<file path="config.mk">
export PLATFORM = ihp-sg13g2
export DESIGN_NAME = des_iter_ctrl
export DESIGN_NICKNAME = d
export VERILOG_FILES = /design/src/rtl/des_iter_ctrl.sv
export SDC_FILE = /design/constraint.sdc
export NUM_CORES = 1
export LEC_CHECK = 0
export BUFFER_PORTS_ARGS = -buffer_cell sg13g2_buf_2
export CORE_MARGIN = 20
export CORE_UTILIZATION = 50
export DETAILED_ROUTE_END_ITERATION = 10
export GPL_ROUTABILITY_DRIVEN = 0
export PLACE_DENSITY_LB_ADDON = 0.1
export SYNTH_ARGS = -nofsm -noshare
export SYNTH_HDL_FRONTEND = slang
export SYNTH_SLANG_ARGS = --single-unit
</file>
<file path="constraint.sdc">
create_clock -name clk -period 6.2 [get_ports clk]
set_input_delay 1.24 -clock clk [delete_from_list [all_inputs] [get_ports clk]]
set_output_delay 1.24 -clock clk [all_outputs]
set_load 0.01 [all_outputs]
</file>
<file path="src/rtl/des_iter_ctrl.sv">
// Iterative DES engine: one Feistel round per clock over 16 cycles, with a four-phase req/ack handshake.
// Contains the permutation helpers and the round datapath used by the controller.

module perm_IP (
  input  logic [63:0] din,
  output logic [63:0] dout
);
  localparam logic [8*64-1:0] TBL = {
    8'd58, 8'd50, 8'd42, 8'd34, 8'd26, 8'd18, 8'd10, 8'd2,  8'd60, 8'd52, 8'd44, 8'd36, 8'd28, 8'd20, 8'd12, 8'd4,
    8'd62, 8'd54, 8'd46, 8'd38, 8'd30, 8'd22, 8'd14, 8'd6,  8'd64, 8'd56, 8'd48, 8'd40, 8'd32, 8'd24, 8'd16, 8'd8,
    8'd57, 8'd49, 8'd41, 8'd33, 8'd25, 8'd17, 8'd9,  8'd1,  8'd59, 8'd51, 8'd43, 8'd35, 8'd27, 8'd19, 8'd11, 8'd3,
    8'd61, 8'd53, 8'd45, 8'd37, 8'd29, 8'd21, 8'd13, 8'd5,  8'd63, 8'd55, 8'd47, 8'd39, 8'd31, 8'd23, 8'd15, 8'd7};
  for (genvar j = 0; j < 64; j++) begin : g_bit
    assign dout[63-j] = din[64 - int'(TBL[8*(63-j) +: 8])];
  end
endmodule

module perm_FP (
  input  logic [63:0] din,
  output logic [63:0] dout
);
  localparam logic [8*64-1:0] TBL = {
    8'd40, 8'd8, 8'd48, 8'd16, 8'd56, 8'd24, 8'd64, 8'd32,  8'd39, 8'd7, 8'd47, 8'd15, 8'd55, 8'd23, 8'd63, 8'd31,
    8'd38, 8'd6, 8'd46, 8'd14, 8'd54, 8'd22, 8'd62, 8'd30,  8'd37, 8'd5, 8'd45, 8'd13, 8'd53, 8'd21, 8'd61, 8'd29,
    8'd36, 8'd4, 8'd44, 8'd12, 8'd52, 8'd20, 8'd60, 8'd28,  8'd35, 8'd3, 8'd43, 8'd11, 8'd51, 8'd19, 8'd59, 8'd27,
    8'd34, 8'd2, 8'd42, 8'd10, 8'd50, 8'd18, 8'd58, 8'd26,  8'd33, 8'd1, 8'd41, 8'd9,  8'd49, 8'd17, 8'd57, 8'd25};
  for (genvar j = 0; j < 64; j++) begin : g_bit
    assign dout[63-j] = din[64 - int'(TBL[8*(63-j) +: 8])];
  end
endmodule

module perm_PC1 (
  input  logic [63:0] din,
  output logic [55:0] dout
);
  localparam logic [8*56-1:0] TBL = {
    8'd57, 8'd49, 8'd41, 8'd33, 8'd25, 8'd17, 8'd9,   8'd1,  8'd58, 8'd50, 8'd42, 8'd34, 8'd26, 8'd18,
    8'd10, 8'd2,  8'd59, 8'd51, 8'd43, 8'd35, 8'd27,  8'd19, 8'd11, 8'd3,  8'd60, 8'd52, 8'd44, 8'd36,
    8'd63, 8'd55, 8'd47, 8'd39, 8'd31, 8'd23, 8'd15,  8'd7,  8'd62, 8'd54, 8'd46, 8'd38, 8'd30, 8'd22,
    8'd14, 8'd6,  8'd61, 8'd53, 8'd45, 8'd37, 8'd29,  8'd21, 8'd13, 8'd5,  8'd28, 8'd20, 8'd12, 8'd4};
  // Key parity bits are dropped by the table.
  logic unused_parity_s;
  assign unused_parity_s = ^{din[56], din[48], din[40], din[32], din[24], din[16], din[8], din[0]};
  for (genvar j = 0; j < 56; j++) begin : g_bit
    assign dout[55-j] = din[64 - int'(TBL[8*(55-j) +: 8])];
  end
endmodule

module perm_PC2 (
  input  logic [55:0] din,
  output logic [47:0] dout
);
  localparam logic [8*48-1:0] TBL = {
    8'd14, 8'd17, 8'd11, 8'd24, 8'd1,  8'd5,  8'd3,  8'd28, 8'd15, 8'd6,  8'd21, 8'd10,
    8'd23, 8'd19, 8'd12, 8'd4,  8'd26, 8'd8,  8'd16, 8'd7,  8'd27, 8'd20, 8'd13, 8'd2,
    8'd41, 8'd52, 8'd31, 8'd37, 8'd47, 8'd55, 8'd30, 8'd40, 8'd51, 8'd45, 8'd33, 8'd48,
    8'd44, 8'd49, 8'd39, 8'd56, 8'd34, 8'd53, 8'd46, 8'd42, 8'd50, 8'd36, 8'd29, 8'd32};
  logic unused_drop_s;
  assign unused_drop_s = ^{din[47], din[38], din[34], din[31], din[21], din[18], din[13], din[2]};
  for (genvar j = 0; j < 48; j++) begin : g_bit
    assign dout[47-j] = din[56 - int'(TBL[8*(47-j) +: 8])];
  end
endmodule

module round (
  input  logic [31:0] l_in,
  input  logic [31:0] r_in,
  input  logic [47:0] subkey,
  output logic [31:0] l_out,
  output logic [31:0] r_out
);
  localparam logic [8*48-1:0] E_TBL = {
    8'd32, 8'd1,  8'd2,  8'd3,  8'd4,  8'd5,  8'd4,  8'd5,  8'd6,  8'd7,  8'd8,  8'd9,
    8'd8,  8'd9,  8'd10, 8'd11, 8'd12, 8'd13, 8'd12, 8'd13, 8'd14, 8'd15, 8'd16, 8'd17,
    8'd16, 8'd17, 8'd18, 8'd19, 8'd20, 8'd21, 8'd20, 8'd21, 8'd22, 8'd23, 8'd24, 8'd25,
    8'd24, 8'd25, 8'd26, 8'd27, 8'd28, 8'd29, 8'd28, 8'd29, 8'd30, 8'd31, 8'd32, 8'd1};
  localparam logic [8*32-1:0] P_TBL = {
    8'd16, 8'd7,  8'd20, 8'd21, 8'd29, 8'd12, 8'd28, 8'd17, 8'd1,  8'd15, 8'd23, 8'd26, 8'd5,  8'd18, 8'd31, 8'd10,
    8'd2,  8'd8,  8'd24, 8'd14, 8'd32, 8'd27, 8'd3,  8'd9,  8'd19, 8'd13, 8'd30, 8'd6,  8'd22, 8'd11, 8'd4,  8'd25};
  // Each S-box is 4 rows x 16 nibbles, row 0 in the most significant digits.
  localparam logic [255:0] SBOX [8] = '{
    256'hE4D12FB83A6C5907_0F74E2D1A6CB9538_41E8D62BFC973A50_FC8249175B3EA06D,
    256'hF18E6B34972DC05A_3D47F28EC01A69B5_0E7BA4D158C6932F_D8A13F42B67C05E9,
    256'hA09E63F51DC7B428_D709346A285ECBF1_D6498F30B12C5AE7_1AD069874FE3B52C,
    256'h7DE3069A1285BC4F_D8B56F03472C1AE9_A690CB7DF13E5284_3F06A1D8945BC72E,
    256'h2C417AB6853FD0E9_EB2C47D150FA3986_421BAD78F9C5630E_B8C71E2D6F09A453,
    256'hC1AF92680D34E75B_AF427C9561DE0B38_9EF528C3704A1DB6_432C95FABE17608D,
    256'h4B2EF08D3C975A61_D0B7491AE35C2F86_14BDC37EAF680592_6BD814A7950FE23C,
    256'hD2846FB1A93E50C7_1FD8A374C56B0E92_7B419CE206ADF358_21E74A8DFC90356B};

  logic [47:0] e_s;
  logic [47:0] x_s;
  logic [31:0] s_s;
  logic [31:0] p_s;

  for (genvar j = 0; j < 48; j++) begin : g_e
    assign e_s[47-j] = r_in[32 - int'(E_TBL[8*(47-j) +: 8])];
  end
  assign x_s = e_s ^ subkey;

  // Outer bits pick the row, inner four bits the column.
  always_comb begin
    logic [5:0] six;
    logic [5:0] idx;
    s_s = 32'd0;
    for (int g = 0; g < 8; g++) begin
      six = x_s[47-6*g -: 6];
      idx = {six[5], six[0], six[4:1]};
      s_s[31-4*g -: 4] = SBOX[g][4*(63 - int'(idx)) +: 4];
    end
  end

  for (genvar j = 0; j < 32; j++) begin : g_p
    assign p_s[31-j] = s_s[32 - int'(P_TBL[8*(31-j) +: 8])];
  end

  assign l_out = r_in;
  assign r_out = l_in ^ p_s;
endmodule

module des_iter_ctrl (
  input  logic        clk,
  input  logic        rst,
  input  logic        req,
  output logic        ack,
  input  logic        dec,
  input  logic [63:0] k,
  input  logic [63:0] m,
  output logic [63:0] r,
  output logic        busy
);
  typedef enum logic [1:0] {IDLE = 2'd0, ROUND = 2'd1, DONE = 2'd2} state_e;

  // Rounds whose key-half rotation is one position (all others rotate by two).
  localparam logic [15:0] ENC_ONE = 16'b1000_0001_0000_0011;
  localparam logic [15:0] DEC_ONE = 16'b1000_0001_0000_0010;

  state_e      state_q, state_d;
  logic [31:0] lh_q, lh_d, rh_q, rh_d;
  logic [27:0] c_q, c_d, d_q, d_d;
  logic [3:0]  i_q, i_d;
  logic        mode_q, mode_d;
  logic        ack_q, ack_d;
  logic        busy_q, busy_d;
  logic [63:0] res_q, res_d;

  logic [1:0]  shamt_s;
  logic [27:0] c_rot_s, d_rot_s;
  logic [63:0] ip_s, fp_s;
  logic [55:0] pc1_s;
  logic [47:0] subkey_s;
  logic [31:0] l_nx_s, r_nx_s;

  function automatic logic [27:0] rotl28(input logic [27:0] x, input logic [1:0] s);
    case (s)
      2'd1:    rotl28 = {x[26:0], x[27]};
      2'd2:    rotl28 = {x[25:0], x[27:26]};
      default: rotl28 = x;
    endcase
  endfunction

  function automatic logic [27:0] rotr28(input logic [27:0] x, input logic [1:0] s);
    case (s)
      2'd1:    rotr28 = {x[0], x[27:1]};
      2'd2:    rotr28 = {x[1:0], x[27:2]};
      default: rotr28 = x;
    endcase
  endfunction

  perm_IP  u_ip  (.din(m), .dout(ip_s));
  perm_PC1 u_pc1 (.din(k), .dout(pc1_s));
  perm_PC2 u_pc2 (.din({c_rot_s, d_rot_s}), .dout(subkey_s));
  round    u_round (.l_in(lh_q), .r_in(rh_q), .subkey(subkey_s), .l_out(l_nx_s), .r_out(r_nx_s));
  perm_FP  u_fp  (.din({r_nx_s, l_nx_s}), .dout(fp_s));

  // Decryption walks the schedule backwards: round 0 reuses the PC1 halves, which equal the last encrypt halves.
  always_comb begin
    shamt_s = 2'd2;
    c_rot_s = c_q;
    d_rot_s = d_q;
    if (mode_q) begin
      if (i_q == 4'd0)       shamt_s = 2'd0;
      else if (DEC_ONE[i_q]) shamt_s = 2'd1;
      else                   shamt_s = 2'd2;
      c_rot_s = rotr28(c_q, shamt_s);
      d_rot_s = rotr28(d_q, shamt_s);
    end else begin
      shamt_s = ENC_ONE[i_q] ? 2'd1 : 2'd2;
      c_rot_s = rotl28(c_q, shamt_s);
      d_rot_s = rotl28(d_q, shamt_s);
    end
  end

  always_comb begin
    state_d = state_q;
    lh_d    = lh_q;
    rh_d    = rh_q;
    c_d     = c_q;
    d_d     = d_q;
    i_d     = i_q;
    mode_d  = mode_q;
    ack_d   = ack_q;
    busy_d  = busy_q;
    res_d   = res_q;
    case (state_q)
      IDLE: begin
        busy_d = 1'b0;
        if (req) begin
          lh_d    = ip_s[63:32];
          rh_d    = ip_s[31:0];
          c_d     = pc1_s[55:28];
          d_d     = pc1_s[27:0];
          mode_d  = dec;
          i_d     = 4'd0;
          busy_d  = 1'b1;
          state_d = ROUND;
        end else begin
          state_d = IDLE;
        end
      end
      ROUND: begin
        lh_d   = l_nx_s;
        rh_d   = r_nx_s;
        c_d    = c_rot_s;
        d_d    = d_rot_s;
        i_d    = i_q + 4'd1;
        busy_d = 1'b1;
        if (i_q == 4'd15) begin
          res_d   = fp_s;
          ack_d   = 1'b1;
          state_d = DONE;
        end else begin
          state_d = ROUND;
        end
      end
      DONE: begin
        if (!req) begin
          ack_d   = 1'b0;
          busy_d  = 1'b0;
          state_d = IDLE;
        end else begin
          busy_d  = 1'b1;
          state_d = DONE;
        end
      end
      default: begin
        ack_d   = 1'b0;
        busy_d  = 1'b0;
        state_d = IDLE;
      end
    endcase
  end

  always_ff @(posedge clk) begin
    if (rst) begin
      state_q <= IDLE;
      lh_q    <= 32'd0;
      rh_q    <= 32'd0;
      c_q     <= 28'd0;
      d_q     <= 28'd0;
      i_q     <= 4'd0;
      mode_q  <= 1'b0;
      ack_q   <= 1'b0;
      busy_q  <= 1'b0;
      res_q   <= 64'd0;
    end else begin
      state_q <= state_d;
      lh_q    <= lh_d;
      rh_q    <= rh_d;
      c_q     <= c_d;
      d_q     <= d_d;
      i_q     <= i_d;
      mode_q  <= mode_d;
      ack_q   <= ack_d;
      busy_q  <= busy_d;
      res_q   <= res_d;
    end
  end

  assign ack  = ack_q;
  assign r    = res_q;
  assign busy = busy_q;
endmodule
</file>
==> summary.txt, run 1 <==
Hold path
  – Min-delay src: r[18]$_SDFFE_PP0P_
  – Hold depth: 2
  – Hold Path End: r[18]$_SDFFE_PP0P_
  – Min-delay worst type: reg -> reg

Finish
  – Final std cells w/o fill: 3044
  – Multi-input logic area: 20740 sq um
  – Fin nets: 3175
  – Inserted Diodes: 0
  – Share of cells above drive strength 1: 0.09166
  – Register area: 9553 sq um
  – Filler cells: 3970
  – Layout overhead on the synthesized area: 10.59%

Setup path
  – Worst R2R Setup Slack: 2.69 ns
  – Buffers and inverters on the worst path: 6
  – Cell family with the largest share of critical-path delay: buffers and inverters
  – R2R Path Start: i_q[0]$_SDFFE_PP0P_
  – R2R Path End: rh_q[12]$_SDFFE_PP0P_
  – Critical path fanouts, max: 8
  – Critical Path Most Common Cell: buf_1
  – Crit path kind: reg -> reg
  – WP data required: 6.44 ns
  – CP cell instances: or4_1, buf_1, buf_1, buf_1, buf_1, mux2_1, a21oi_1, xor2_1, buf_1, buf_1, nor2_1, nor2_1, nand3_1, nand3_1, a21oi_1, xnor2_1, a221oi_1
  – Max incr delay on CP: 0.27 ns
  – FF-to-FF path depth: 17
  – Crit end category: register
  – Data arrival time of the worst path: 3.76 ns
  – Crit start category: register
  – Critical-path top delay cell: a21oi_1

Timing
  – Pins over their fanout limit: 1
  – Max Slew Vio Count: 0
  – Clock skew: 0.01285 ns
  – Slew @ Worst Pin: 0.5253 ns
  – Setup violations, final: 0
  – Rel. slew slack: 0.7905
  – Crit share post-route: 0.5666
  – Max Clock Freq: 284.7 MHz
  – Tmin final: 3.513 ns
  – Final Hold Fails: 0
  – TNS Setup: 0 ns
  – RSZ-0062 raised after global routing: false

Clocking
  – Clk pin slew, worst setup/hold paths: 0.03 ns
  – Clock sink count: 195
  – # H-tree levels: 5
  – Setup bufs post-CTS: 0
  – Cts bufs inserted: 49
  – Post_cts resized: 0
  – CTS root buf: buf_8
  – CTS tree: done
  – Max Buffers Root-to-Sink: 3
  – Clk Latency, worst-skew pair: 0.39 ns
  – Cts hold-fix bufs: 0

GRT
  – Initial antenna violation count: 0
  – All-Layer GR Usage: 0.1286
  – GRT Metal2 Usage: 0.3274
  – Number of global-route vias before repair: 19260
  – Largest net degree at the start of global routing: 17
  – Metal4 GRT Util: 0.007964
  – GRT busiest layer: Metal2
  – Aggregate global routing overflow: 0
  – First-pass GRT wire length: 136.4 mm
  – GR Layer Usage Metal3: 0.1938

Routing
  – First-pass DRT Iterations: 7
  – Post-DR wirelength/cell: 29.85 um
  – Metal4 routed WL: 6.058 mm
  – 1st-iter DRT viols: 1354
  – Drt total wl: 90.86 mm
  – Metal2 wire length: 46.21 mm
  – Via count: 20290
  – WL Metal3: 38.45 mm
  – Residual DRC count: 0
  – Routed Antenna Nets: 0
  – Vias/cell: 6.666

Synth
  – Unique masters post-synth: 36
  – Post-synth top area cell: dfrbpq_1
  – Post-synthesis cell area: 33850 sq um
  – Most common cell in the netlist: nor2_1
  – Area contributors post-synth: dfrbpq_1, a21oi_1, nor2_1, nand2_1, mux2_1
  – Synth top cells by count: nor2_1, nand2_1, a21oi_1
  – Area share of the largest cell type after synthesis: 0.2823
  – Sequential fraction of the synthesis area: 0.2823
  – Mean post-synth cell area: 12.71 sq um
  – Yosys reg bits: 195
  – Synth warnings: 1
  – Dominant synthesized flop cell: dfrbpq_1
  – Post-Synthesis Cells: 2663

Run status
  – Violated checks: max-fanout violations
  – Outcome: finished, violations left

Place
  – Dpl cells: 2992
  – Port Buffers: 189
  – Post-DP HPWL: 73.15 mm

Floorplanning
  – Placement Rows: 68
  – Initial core utilization: 0.5071
  – Tap cell count: 0
  – Die area: 90110 sq um
  – Height of the die: 300.2 um
  – Io pins: 198
  – Die Width: 300.2 um
  – Core area: 66750 sq um

Power and ir drop
  – Pwr Density: 131.5 nW/um^2
  – Static Leak: 1971 nW
  – Worst vdd ir: 2761 uV

Flow run
  – MaxCap Viol Count: 0
## cell families after synthesis
logic type,Yosys count,share of synthesized area
simple gates,1068,0.2659
compound gates,731,0.2175
buf+inv,401,0.1049
flops,195,0.2823
xor+xnor,141,0.06047
mux,126,0.06873
other cells,1,0.0002145
## power by group
part | switching, mW | internal [mW] | total, mW
Clock | 0.430 | 0.769 | 1.20
Combinational | 1.17 | 0.655 | 1.82
Sequential | 0.0994 | 1.80 | 1.90
Total | 1.70 | 3.23 | 4.92
## worst register-to-register path, stage by stage (launching register included)
cell and delay (ns):
dfrbpq_1 0.25, or4_1 0.15, buf_1 0.16, buf_1 0.21, buf_1 0.24, buf_1 0.25
mux2_1 0.21, a21oi_1 0.27, xor2_1 0.26, buf_1 0.17, buf_1 0.16, nor2_1 0.26
nor2_1 0.10, nand3_1 0.06, nand3_1 0.08, a21oi_1 0.24, xnor2_1 0.14, a221oi_1 0.16
## worst max path at each step
stage                              from  depth (start not counted)  slack, ns                    end
global route        i_q[0]$_SDFFE_PP0P_                         17       2.37  rh_q[31]$_SDFFE_PP0P_
CTS                 i_q[0]$_SDFFE_PP0P_                         17       2.66  rh_q[31]$_SDFFE_PP0P_
floorplan                           req                         10       3.96   c_q[10]$_SDFFE_PP0P_
finish              i_q[0]$_SDFFE_PP0P_                         17       2.69  rh_q[12]$_SDFFE_PP0P_
detailed placement  i_q[0]$_SDFFE_PP0P_                         17       2.67  rh_q[31]$_SDFFE_PP0P_
global placement    i_q[0]$_SDFFE_PP0P_                         17       2.77  rh_q[31]$_SDFFE_PP0P_
## state kept, by name, indices dropped and copies added, names as in the netlist, named ones only
register,flops
r,64
rh_q,32
state_q,2
busy,1
ack,1
c_q,28
mode_q,1
d_q,28
i_q,4
lh_q,32
## metal layers
layer / part of all wire / vias to the layer above
Metal2: 0.51 / 9481
Metal3: 0.42 / 885
Metal1: - / 9910
Metal5: 0.0016 / -
Metal4: 0.067 / 16
## cell usage in the layout (no fill, tap or decap), types with 16 or more instances in the layout
| cell type | synthesis | routed |
|---|---|---|
| and4_1 | 17 | 17 |
| a221oi_1 | 70 | 70 |
| a21oi_1 | 293 | 293 |
| a21oi_2 | 29 | 29 |
| o21ai_1 | 246 | 246 |
| mux2_1 | 124 | 124 |
| tiehi | 1 | 195 |
| dfrbpq_1 | 195 | 195 |
| inv_1 | 16 | 19 |
| nor3_1 | 82 | 82 |
| and2_1 | 17 | 17 |
| buf_8 | 6 | 33 |
| nor4_1 | 43 | 43 |
| nand3_1 | 82 | 82 |
| a22oi_1 | 79 | 79 |
| nand4_1 | 31 | 31 |
| nand2b_1 | 52 | 52 |
| buf_2 | 124 | 189 |
| and3_1 | 18 | 18 |
| buf_16 | 2 | 16 |
| buf_1 | 216 | 331 |
| nand2_1 | 322 | 322 |
| xnor2_1 | 91 | 91 |
| xor2_1 | 50 | 50 |
| nor2_1 | 342 | 342 |
## per-stage QoR
step	setup slack [ns]	area, sq um	hold WS (ns)	power, mW	utilization
2_1_floorplan	3.957	35250	0.2923	3.283	-
3_3_place_gp	2.770	35910	0.2786	3.654	0.5380
3_5_place_dp	2.671	35910	0.2857	3.698	0.5380
4_1_cts	2.664	37430	0.2934	4.907	0.5608
5_1_grt	2.370	37430	0.3085	5.172	0.5608
6_report	2.687	37430	0.2909	4.924	0.5608
## layout make-up
type / count / area share
Inverter: 16 / 0.002327
Clock inverter: 3 / 0.0004363
Sequential cell: 195 / 0.2552
Clock buffer: 49 / 0.04019
Tie cell: 195 / 0.03781
Multi-Input combinational cell: 2066 / 0.5540
Timing Repair Buffer: 520 / 0.1100
Note: power is estimated with default switching activity, not from simulation.
==> run 2, diff against run 1 <==
- clock period: 6.2 -> 3.52 ns (I/O delays scaled with it)
==> run 2 against run 1 <==
Compared with the run above: the flow still finishes with violations (max-fanout violations); critical path type unchanged; critical endpoint is now rh_q[9]$_SDFFE_PP0P_; sequential share of layout area shrank 0.079 points; sequential power is 76% higher; first-iteration DRC count increased by 0.44%; clock skew up 0.00077 ns.
==> summary.txt, run 2 (synthesized netlist as in run 1, its figures left out) <==
Routing
  – Post-DR wirelength/cell: 29.47 um (-1.3%)
  – 1st-iter DRT viols: 1360 (+0.44%)
  – Residual DRC count: 0 (unchanged)
  – Drt total wl: 90.08 mm (-0.86%)
  – WL Metal3: 38.32 mm (-0.35%)
  – Metal4 routed WL: 6.165 mm (+1.8%)
  – Vias/cell: 6.654 (-0.19%)
  – First-pass DRT Iterations: 5 (-2)
  – Via count: 20340 (+0.24%)
  – Routed Antenna Nets: 0 (unchanged)
  – Metal2 wire length: 45.43 mm (-1.7%)

Finish
  – Commonest non-fill, non-tap cell in the layout: nor2_1
  – Most frequent cells in the layout: nor2_1, buf_1, nand2_1, a21oi_1, o21ai_1
  – Fin nets: 3188 (+0.41%)
  – Inserted Diodes: 0 (unchanged)
  – Share of cells above drive strength 1: 0.09519 (+0.003536)
  – Max reg flops: 64 (unchanged)
  – Layout overhead on the synthesized area: 10.93%
  – Design area: 37550 sq um (+0.31%)

Clocking
  – Cts bufs inserted: 49 (unchanged)
  – Clk Latency, worst-skew pair: 0.39 ns (about the same)
  – Setup bufs post-CTS: 0 (unchanged)
  – CTS root buf: buf_8
  – CTS tree: done
  – Post_cts resized: 0 (unchanged)
  – Max Buffers Root-to-Sink: 3 (unchanged)
  – Clk pin slew, worst setup/hold paths: 0.03 ns (about the same)
  – Clock sink count: 195 (unchanged)
  – Cts hold-fix bufs: 0 (unchanged)
  – # H-tree levels: 5 (unchanged)

Timing
  – Hold WS: 0.2953 ns (+0.004385 ns)
  – Crit share post-route: 0.8852 (+0.3185)
  – Setup violations, final: 0 (unchanged)
  – Tmin final: 3.116 ns (-0.3973 ns)
  – Clock skew: 0.01362 ns (+0.0007691 ns)
  – Slew @ Worst Pin: 0.5992 ns (+0.07390 ns)
  – TNS Setup: 0 ns (unchanged)
  – RSZ-0062 raised after global routing: false
  – Post-route setup slack: 0.4042 ns (-2.283 ns)
  – Pins over their fanout limit: 1 (unchanged)
  – Max Clock Freq: 320.9 MHz (+13%)
  – Rel. slew slack: 0.7610 (-0.02947)
  – Max Slew Vio Count: 0 (unchanged)
  – Final Hold Fails: 0 (unchanged)

GRT
  – All-Layer GR Usage: 0.1271 (-0.001490)
  – GRT Metal2 Usage: 0.3222 (-0.005198)
  – First-pass GRT wire length: 135.2 mm (-0.89%)
  – GR Layer Usage Metal3: 0.1941 (+0.0003016)
  – Largest net degree at the start of global routing: 17 (unchanged)
  – GRT busiest layer: Metal2
  – Metal4 GRT Util: 0.006056 (-0.001907)
  – Initial antenna violation count: 0 (unchanged)
  – Number of global-route vias before repair: 19240 (-0.083%)
  – Aggregate global routing overflow: 0 (unchanged)

Place
  – Dpl ws: 0.4388 ns (-2.232 ns)
  – Placed Area: 36020 sq um (+0.32%)
  – Post-DP HPWL: 72.61 mm (-0.74%)
  – Port Buffers: 189 (unchanged)

Setup path
  – Max incr delay on CP: 0.35 ns (+0.08 ns)
  – Crit path kind: reg -> reg
  – Cell family with the largest share of critical-path delay: compound AO/OA/AOI/OAI gates
  – Buffers and inverters on the worst path: 2 (-4)
  – WP data required: 3.76 ns (-2.68 ns)
  – CP cell instances: or4_1, buf_1, buf_1, mux2_1, a21oi_1, xnor2_1, nor2_1, o21ai_1, mux4_1, nand2_1, a21oi_1, xnor2_1, a221oi_1
  – Crit start category: register
  – Data arrival time of the worst path: 3.35 ns (-0.41 ns)
  – Critical-path top delay cell: xnor2_1
  – Crit end category: register
  – Critical path fanouts, max: 8 (unchanged)

Floorplanning
  – Die Width: 300.2 um (unchanged)
  – Io pins: 198 (unchanged)
  – Placement Rows: 68 (unchanged)
  – Die area: 90110 sq um (unchanged)
  – Core area: 66750 sq um (unchanged)
  – Tap cell count: 0 (unchanged)
  – Initial core utilization: 0.5071 (unchanged)
  – Height of the die: 300.2 um (unchanged)

Power and ir drop
  – Worst vdd ir: 5787 uV (+110%)
  – Static Leak: 1973 nW (+0.14%)
  – PnR Total Power: 8.682 mW (+76%)
  – Pwr Density: 231.2 nW/um^2 (+76%)

Hold path
  – Min-delay worst type: reg -> reg

Flow run
  – MaxCap Viol Count: 0 (unchanged)

Run status
  – Violated checks: max-fanout violations
  – Outcome: finished, violations left
==> run 2: where the power goes <==
| group | total, mW | internal [mW] | switching [mW] |
|---|---|---|---|
| Clock | 2.13 | 1.36 | 0.771 |
| Sequential | 3.35 | 3.17 | 0.177 |
| Combinational | 3.20 | 1.17 | 2.04 |
| Total | 8.68 | 5.69 | 2.99 |
==> run 2: through the flow <==
| stage | util | std cells |
|---|---|---|
| after floorplan | - | 2857 |
| after global placement | 0.5397 | 3005 |
| after detailed placement | 0.5397 | 3005 |
| after CTS | 0.5625 | 3057 |
| after global routing | 0.5625 | 3057 |
| final | 0.5625 | 3057 |
==> run 2: area by class of cell <==
type / count / area [sq um]
inverter: 16 / 87.09
sequential: 195 / 9553
clock buffer: 49 / 1504
fill: 3940 / 29200
multi-input combinational: 2066 / 20740
clock inverter: 3 / 16.33
tie: 195 / 1415
timing repair buffer: 533 / 4233
==> run 2: tightest hold or removal path, cell delays in order (launching register included) <==
cell and delay (ns):
dfrbpq_1 0.17, nand2_1 0.03, a21oi_1 0.05
==> run 2: path summary, 6_finish.rpt <==
| path | slack, ns | end | from | cells after the start |
|---|---|---|---|---|
| min | 0.30 | r[59]$_SDFFE_PP0P_ | r[59]$_SDFFE_PP0P_ | 2 |
| max reg2reg | 0.40 | rh_q[9]$_SDFFE_PP0P_ | i_q[0]$_SDFFE_PP0P_ | 13 |
| max | 0.40 | rh_q[9]$_SDFFE_PP0P_ | i_q[0]$_SDFFE_PP0P_ | 13 |
| min reg2reg | 0.30 | r[59]$_SDFFE_PP0P_ | r[59]$_SDFFE_PP0P_ | 2 |
==> run 2: layer usage <==
metal / vias up / part of all wire
Metal5: - / 0.0019
Metal4: 31 / 0.068
Metal3: 914 / 0.43
Metal1: 9940 / -
Metal2: 9455 / 0.50
==> run 3, diff against run 2 <==
--- a/config.mk
+++ b/config.mk
@@ -10,2 +10,3 @@
 export CORE_UTILIZATION = 50
+export CTS_CLUSTER_DIAMETER = 50
 export DETAILED_ROUTE_END_ITERATION = 10
==> constraint.sdc (replaced) <==
create_clock -name clk -period 3.52 [get_ports clk]
set_input_delay 0.528 -clock clk [delete_from_list [all_inputs] [get_ports clk]]
set_output_delay 0.528 -clock clk [all_outputs]
set_load 0.01 [all_outputs]
==> run 3 against run 2 <==
Compared with the run above: the run still ends with max-fanout violations unresolved; non-clock buffer count is 3 higher; hold slack about the same; critical endpoint is now rh_q[21]$_SDFFE_PP0P_; final cell count hardly changed.
==> summary.txt, run 3 (synthesized netlist as in run 1, its figures left out) <==
Run status
  – Outcome: finished, violations left
  – Violated checks: max-fanout violations

Setup path
  – Data arrival time of the worst path: 3.32 ns (-0.03 ns)
  – Crit path kind: reg -> reg
  – Max incr delay on CP: 0.40 ns (+0.05 ns)
  – WP data required: 3.75 ns (about the same)
  – Critical-path top delay cell: xnor2_1
  – CP cell instances: buf_1, buf_2, mux2_1, mux2_1, a21oi_1, xnor2_1, buf_1, nand3_1, o21ai_1, a221oi_1, o21ai_1, xor2_1, a221oi_1
  – Cell family with the largest share of critical-path delay: compound AO/OA/AOI/OAI gates
  – Critical path fanouts, max: 8 (unchanged)
  – Crit end category: register
  – Crit start category: register
  – Buffers and inverters on the worst path: 3 (+1)

Timing
  – Rel. slew slack: 0.8070 (+0.04595)
  – Final Hold Fails: 0 (unchanged)
  – TNS Setup: 0 ns (unchanged)
  – Crit share post-route: 0.8779 (-0.007238)
  – Setup violations, final: 0 (unchanged)
  – Max Clock Freq: 323.6 MHz (+0.82%)
  – RSZ-0062 raised after global routing: false
  – Pins over their fanout limit: 1 (unchanged)
  – Clock skew: 0.007172 ns (-0.006451 ns)
  – Slew @ Worst Pin: 0.4840 ns (-0.1152 ns)
  – Tmin final: 3.090 ns (-0.02548 ns)
  – Max Slew Vio Count: 0 (unchanged)

Place
  – Port Buffers: 189 (unchanged)
  – Post-DP HPWL: 73.62 mm (+1.4%)
  – Placed Area: 36050 sq um (about the same)

GRT
  – Initial antenna violation count: 0 (unchanged)
  – Aggregate global routing overflow: 0 (unchanged)
  – Number of global-route vias before repair: 19760 (+2.7%)
  – First-pass GRT wire length: 138.9 mm (+2.7%)
  – Largest net degree at the start of global routing: 17 (unchanged)
  – All-Layer GR Usage: 0.1304 (+0.003296)

Finish
  – Commonest non-fill, non-tap cell in the layout: nor2_1
  – Max reg flops: 64 (unchanged)
  – Design area: 37570 sq um (about the same)
  – Most frequent cells in the layout: nor2_1, buf_1, nand2_1, a21oi_1, o21ai_1
  – Fin nets: 3191 (+0.094%)
  – Layout overhead on the synthesized area: 11.02% (about the same)
  – Share of cells above drive strength 1: 0.09641 (+0.001214)
  – Inserted Diodes: 0 (unchanged)

Clocking
  – CTS tree: done
  – # H-tree levels: 5 (unchanged)
  – Cts hold-fix bufs: 0 (unchanged)
  – Clock sink count: 195 (unchanged)
  – Clk pin slew, worst setup/hold paths: 0.03 ns (about the same)
  – Cts bufs inserted: 49 (unchanged)
  – Post_cts resized: 0 (unchanged)
  – Clk Latency, worst-skew pair: 0.38 ns (about the same)
  – Max Buffers Root-to-Sink: 3 (unchanged)
  – CTS root buf: buf_8
  – Setup bufs post-CTS: 0 (unchanged)

Routing
  – First-pass DRT Iterations: 5 (unchanged)
  – 1st-iter DRT viols: 1567 (+15%)
  – Drt total wl: 91.54 mm (+1.6%)
  – Routed Antenna Nets: 0 (unchanged)
  – Residual DRC count: 0 (unchanged)
  – Vias/cell: 6.689 (+0.53%)
  – Via count: 20470 (+0.62%)
  – Post-DR wirelength/cell: 29.92 um (+1.5%)

Power and ir drop
  – Static Leak: 1964 nW (-0.47%)
  – Worst vdd ir: 8010 uV (+38%)
  – Pwr Density: 231.7 nW/um^2 (+0.19%)

Floorplanning
  – Io pins: 198 (unchanged)
  – Die area: 90110 sq um (unchanged)
  – Tap cell count: 0 (unchanged)
  – Core area: 66750 sq um (unchanged)
  – Height of the die: 300.2 um (unchanged)
  – Placement Rows: 68 (unchanged)
  – Initial core utilization: 0.5071 (unchanged)
  – Die Width: 300.2 um (unchanged)

Hold path
  – Min-delay worst type: reg -> reg

Flow run
  – MaxCap Viol Count: 0 (unchanged)
## run 3: per-layer routing
layer   part of all wire  global-route usage  wire length [um]
Metal2              0.50              0.3279             45600
Metal4             0.078             0.01035              7101
Metal5           0.00043                   0                39
Metal3              0.42              0.1979             38800
## run 3: cell type report
| class | count | area, sq um |
|---|---|---|
| Fill cell | 3953 | 29170 |
| Timing Repair Buffer | 536 | 4262 |
| Clock inverter | 3 | 16.33 |
| Multi-Input combinational cell | 2066 | 20740 |
| Tie cell | 195 | 1415 |
| Clock buffer | 49 | 1504 |
| Inverter | 16 | 87.09 |
| Sequential cell | 195 | 9553 |
## run 3: through the flow
| step | instances | util | total power, mW | hold slack [ns] | setup slack [ns] |
|---|---|---|---|---|---|
| 4_1_cts | 3060 | 0.5629 | 8.663 | 0.2998 | 0.4558 |
| 6_report | 3060 | 0.5629 | 8.705 | 0.2950 | 0.4297 |
| 5_1_grt | 3060 | 0.5629 | 9.155 | 0.3145 | 0.1606 |
| 3_3_place_gp | 3008 | 0.5401 | 6.459 | 0.2816 | 0.5329 |
| 3_5_place_dp | 3008 | 0.5401 | 6.528 | 0.2924 | 0.4626 |
| 2_1_floorplan | 2857 | - | 5.782 | 0.2923 | 1.396 |
## run 3: worst min-delay path: stages (launching register included)
cell	delay, ns
dfrbpq_1	0.17
nand2_1	0.03
a21oi_1	0.05
## run 3: worst paths after layout
path	slack (ns)	depth (start not counted)	endpoint	from
worst min-delay path	0.30	2	r[11]$_SDFFE_PP0P_	r[11]$_SDFFE_PP0P_
worst max register to register	0.43	13	rh_q[21]$_SDFFE_PP0P_	register
worst max-delay path	0.43	13	rh_q[21]$_SDFFE_PP0P_	register
worst min register to register	0.30	2	r[11]$_SDFFE_PP0P_	r[11]$_SDFFE_PP0P_
## run 3: power breakdown
group / total, mW / switching, mW / internal (mW)
clock network: 2.13 / 0.770 / 1.35
registers: 3.35 / 0.175 / 3.17
logic: 3.23 / 2.06 / 1.17
total: 8.71 / 3.01 / 5.69
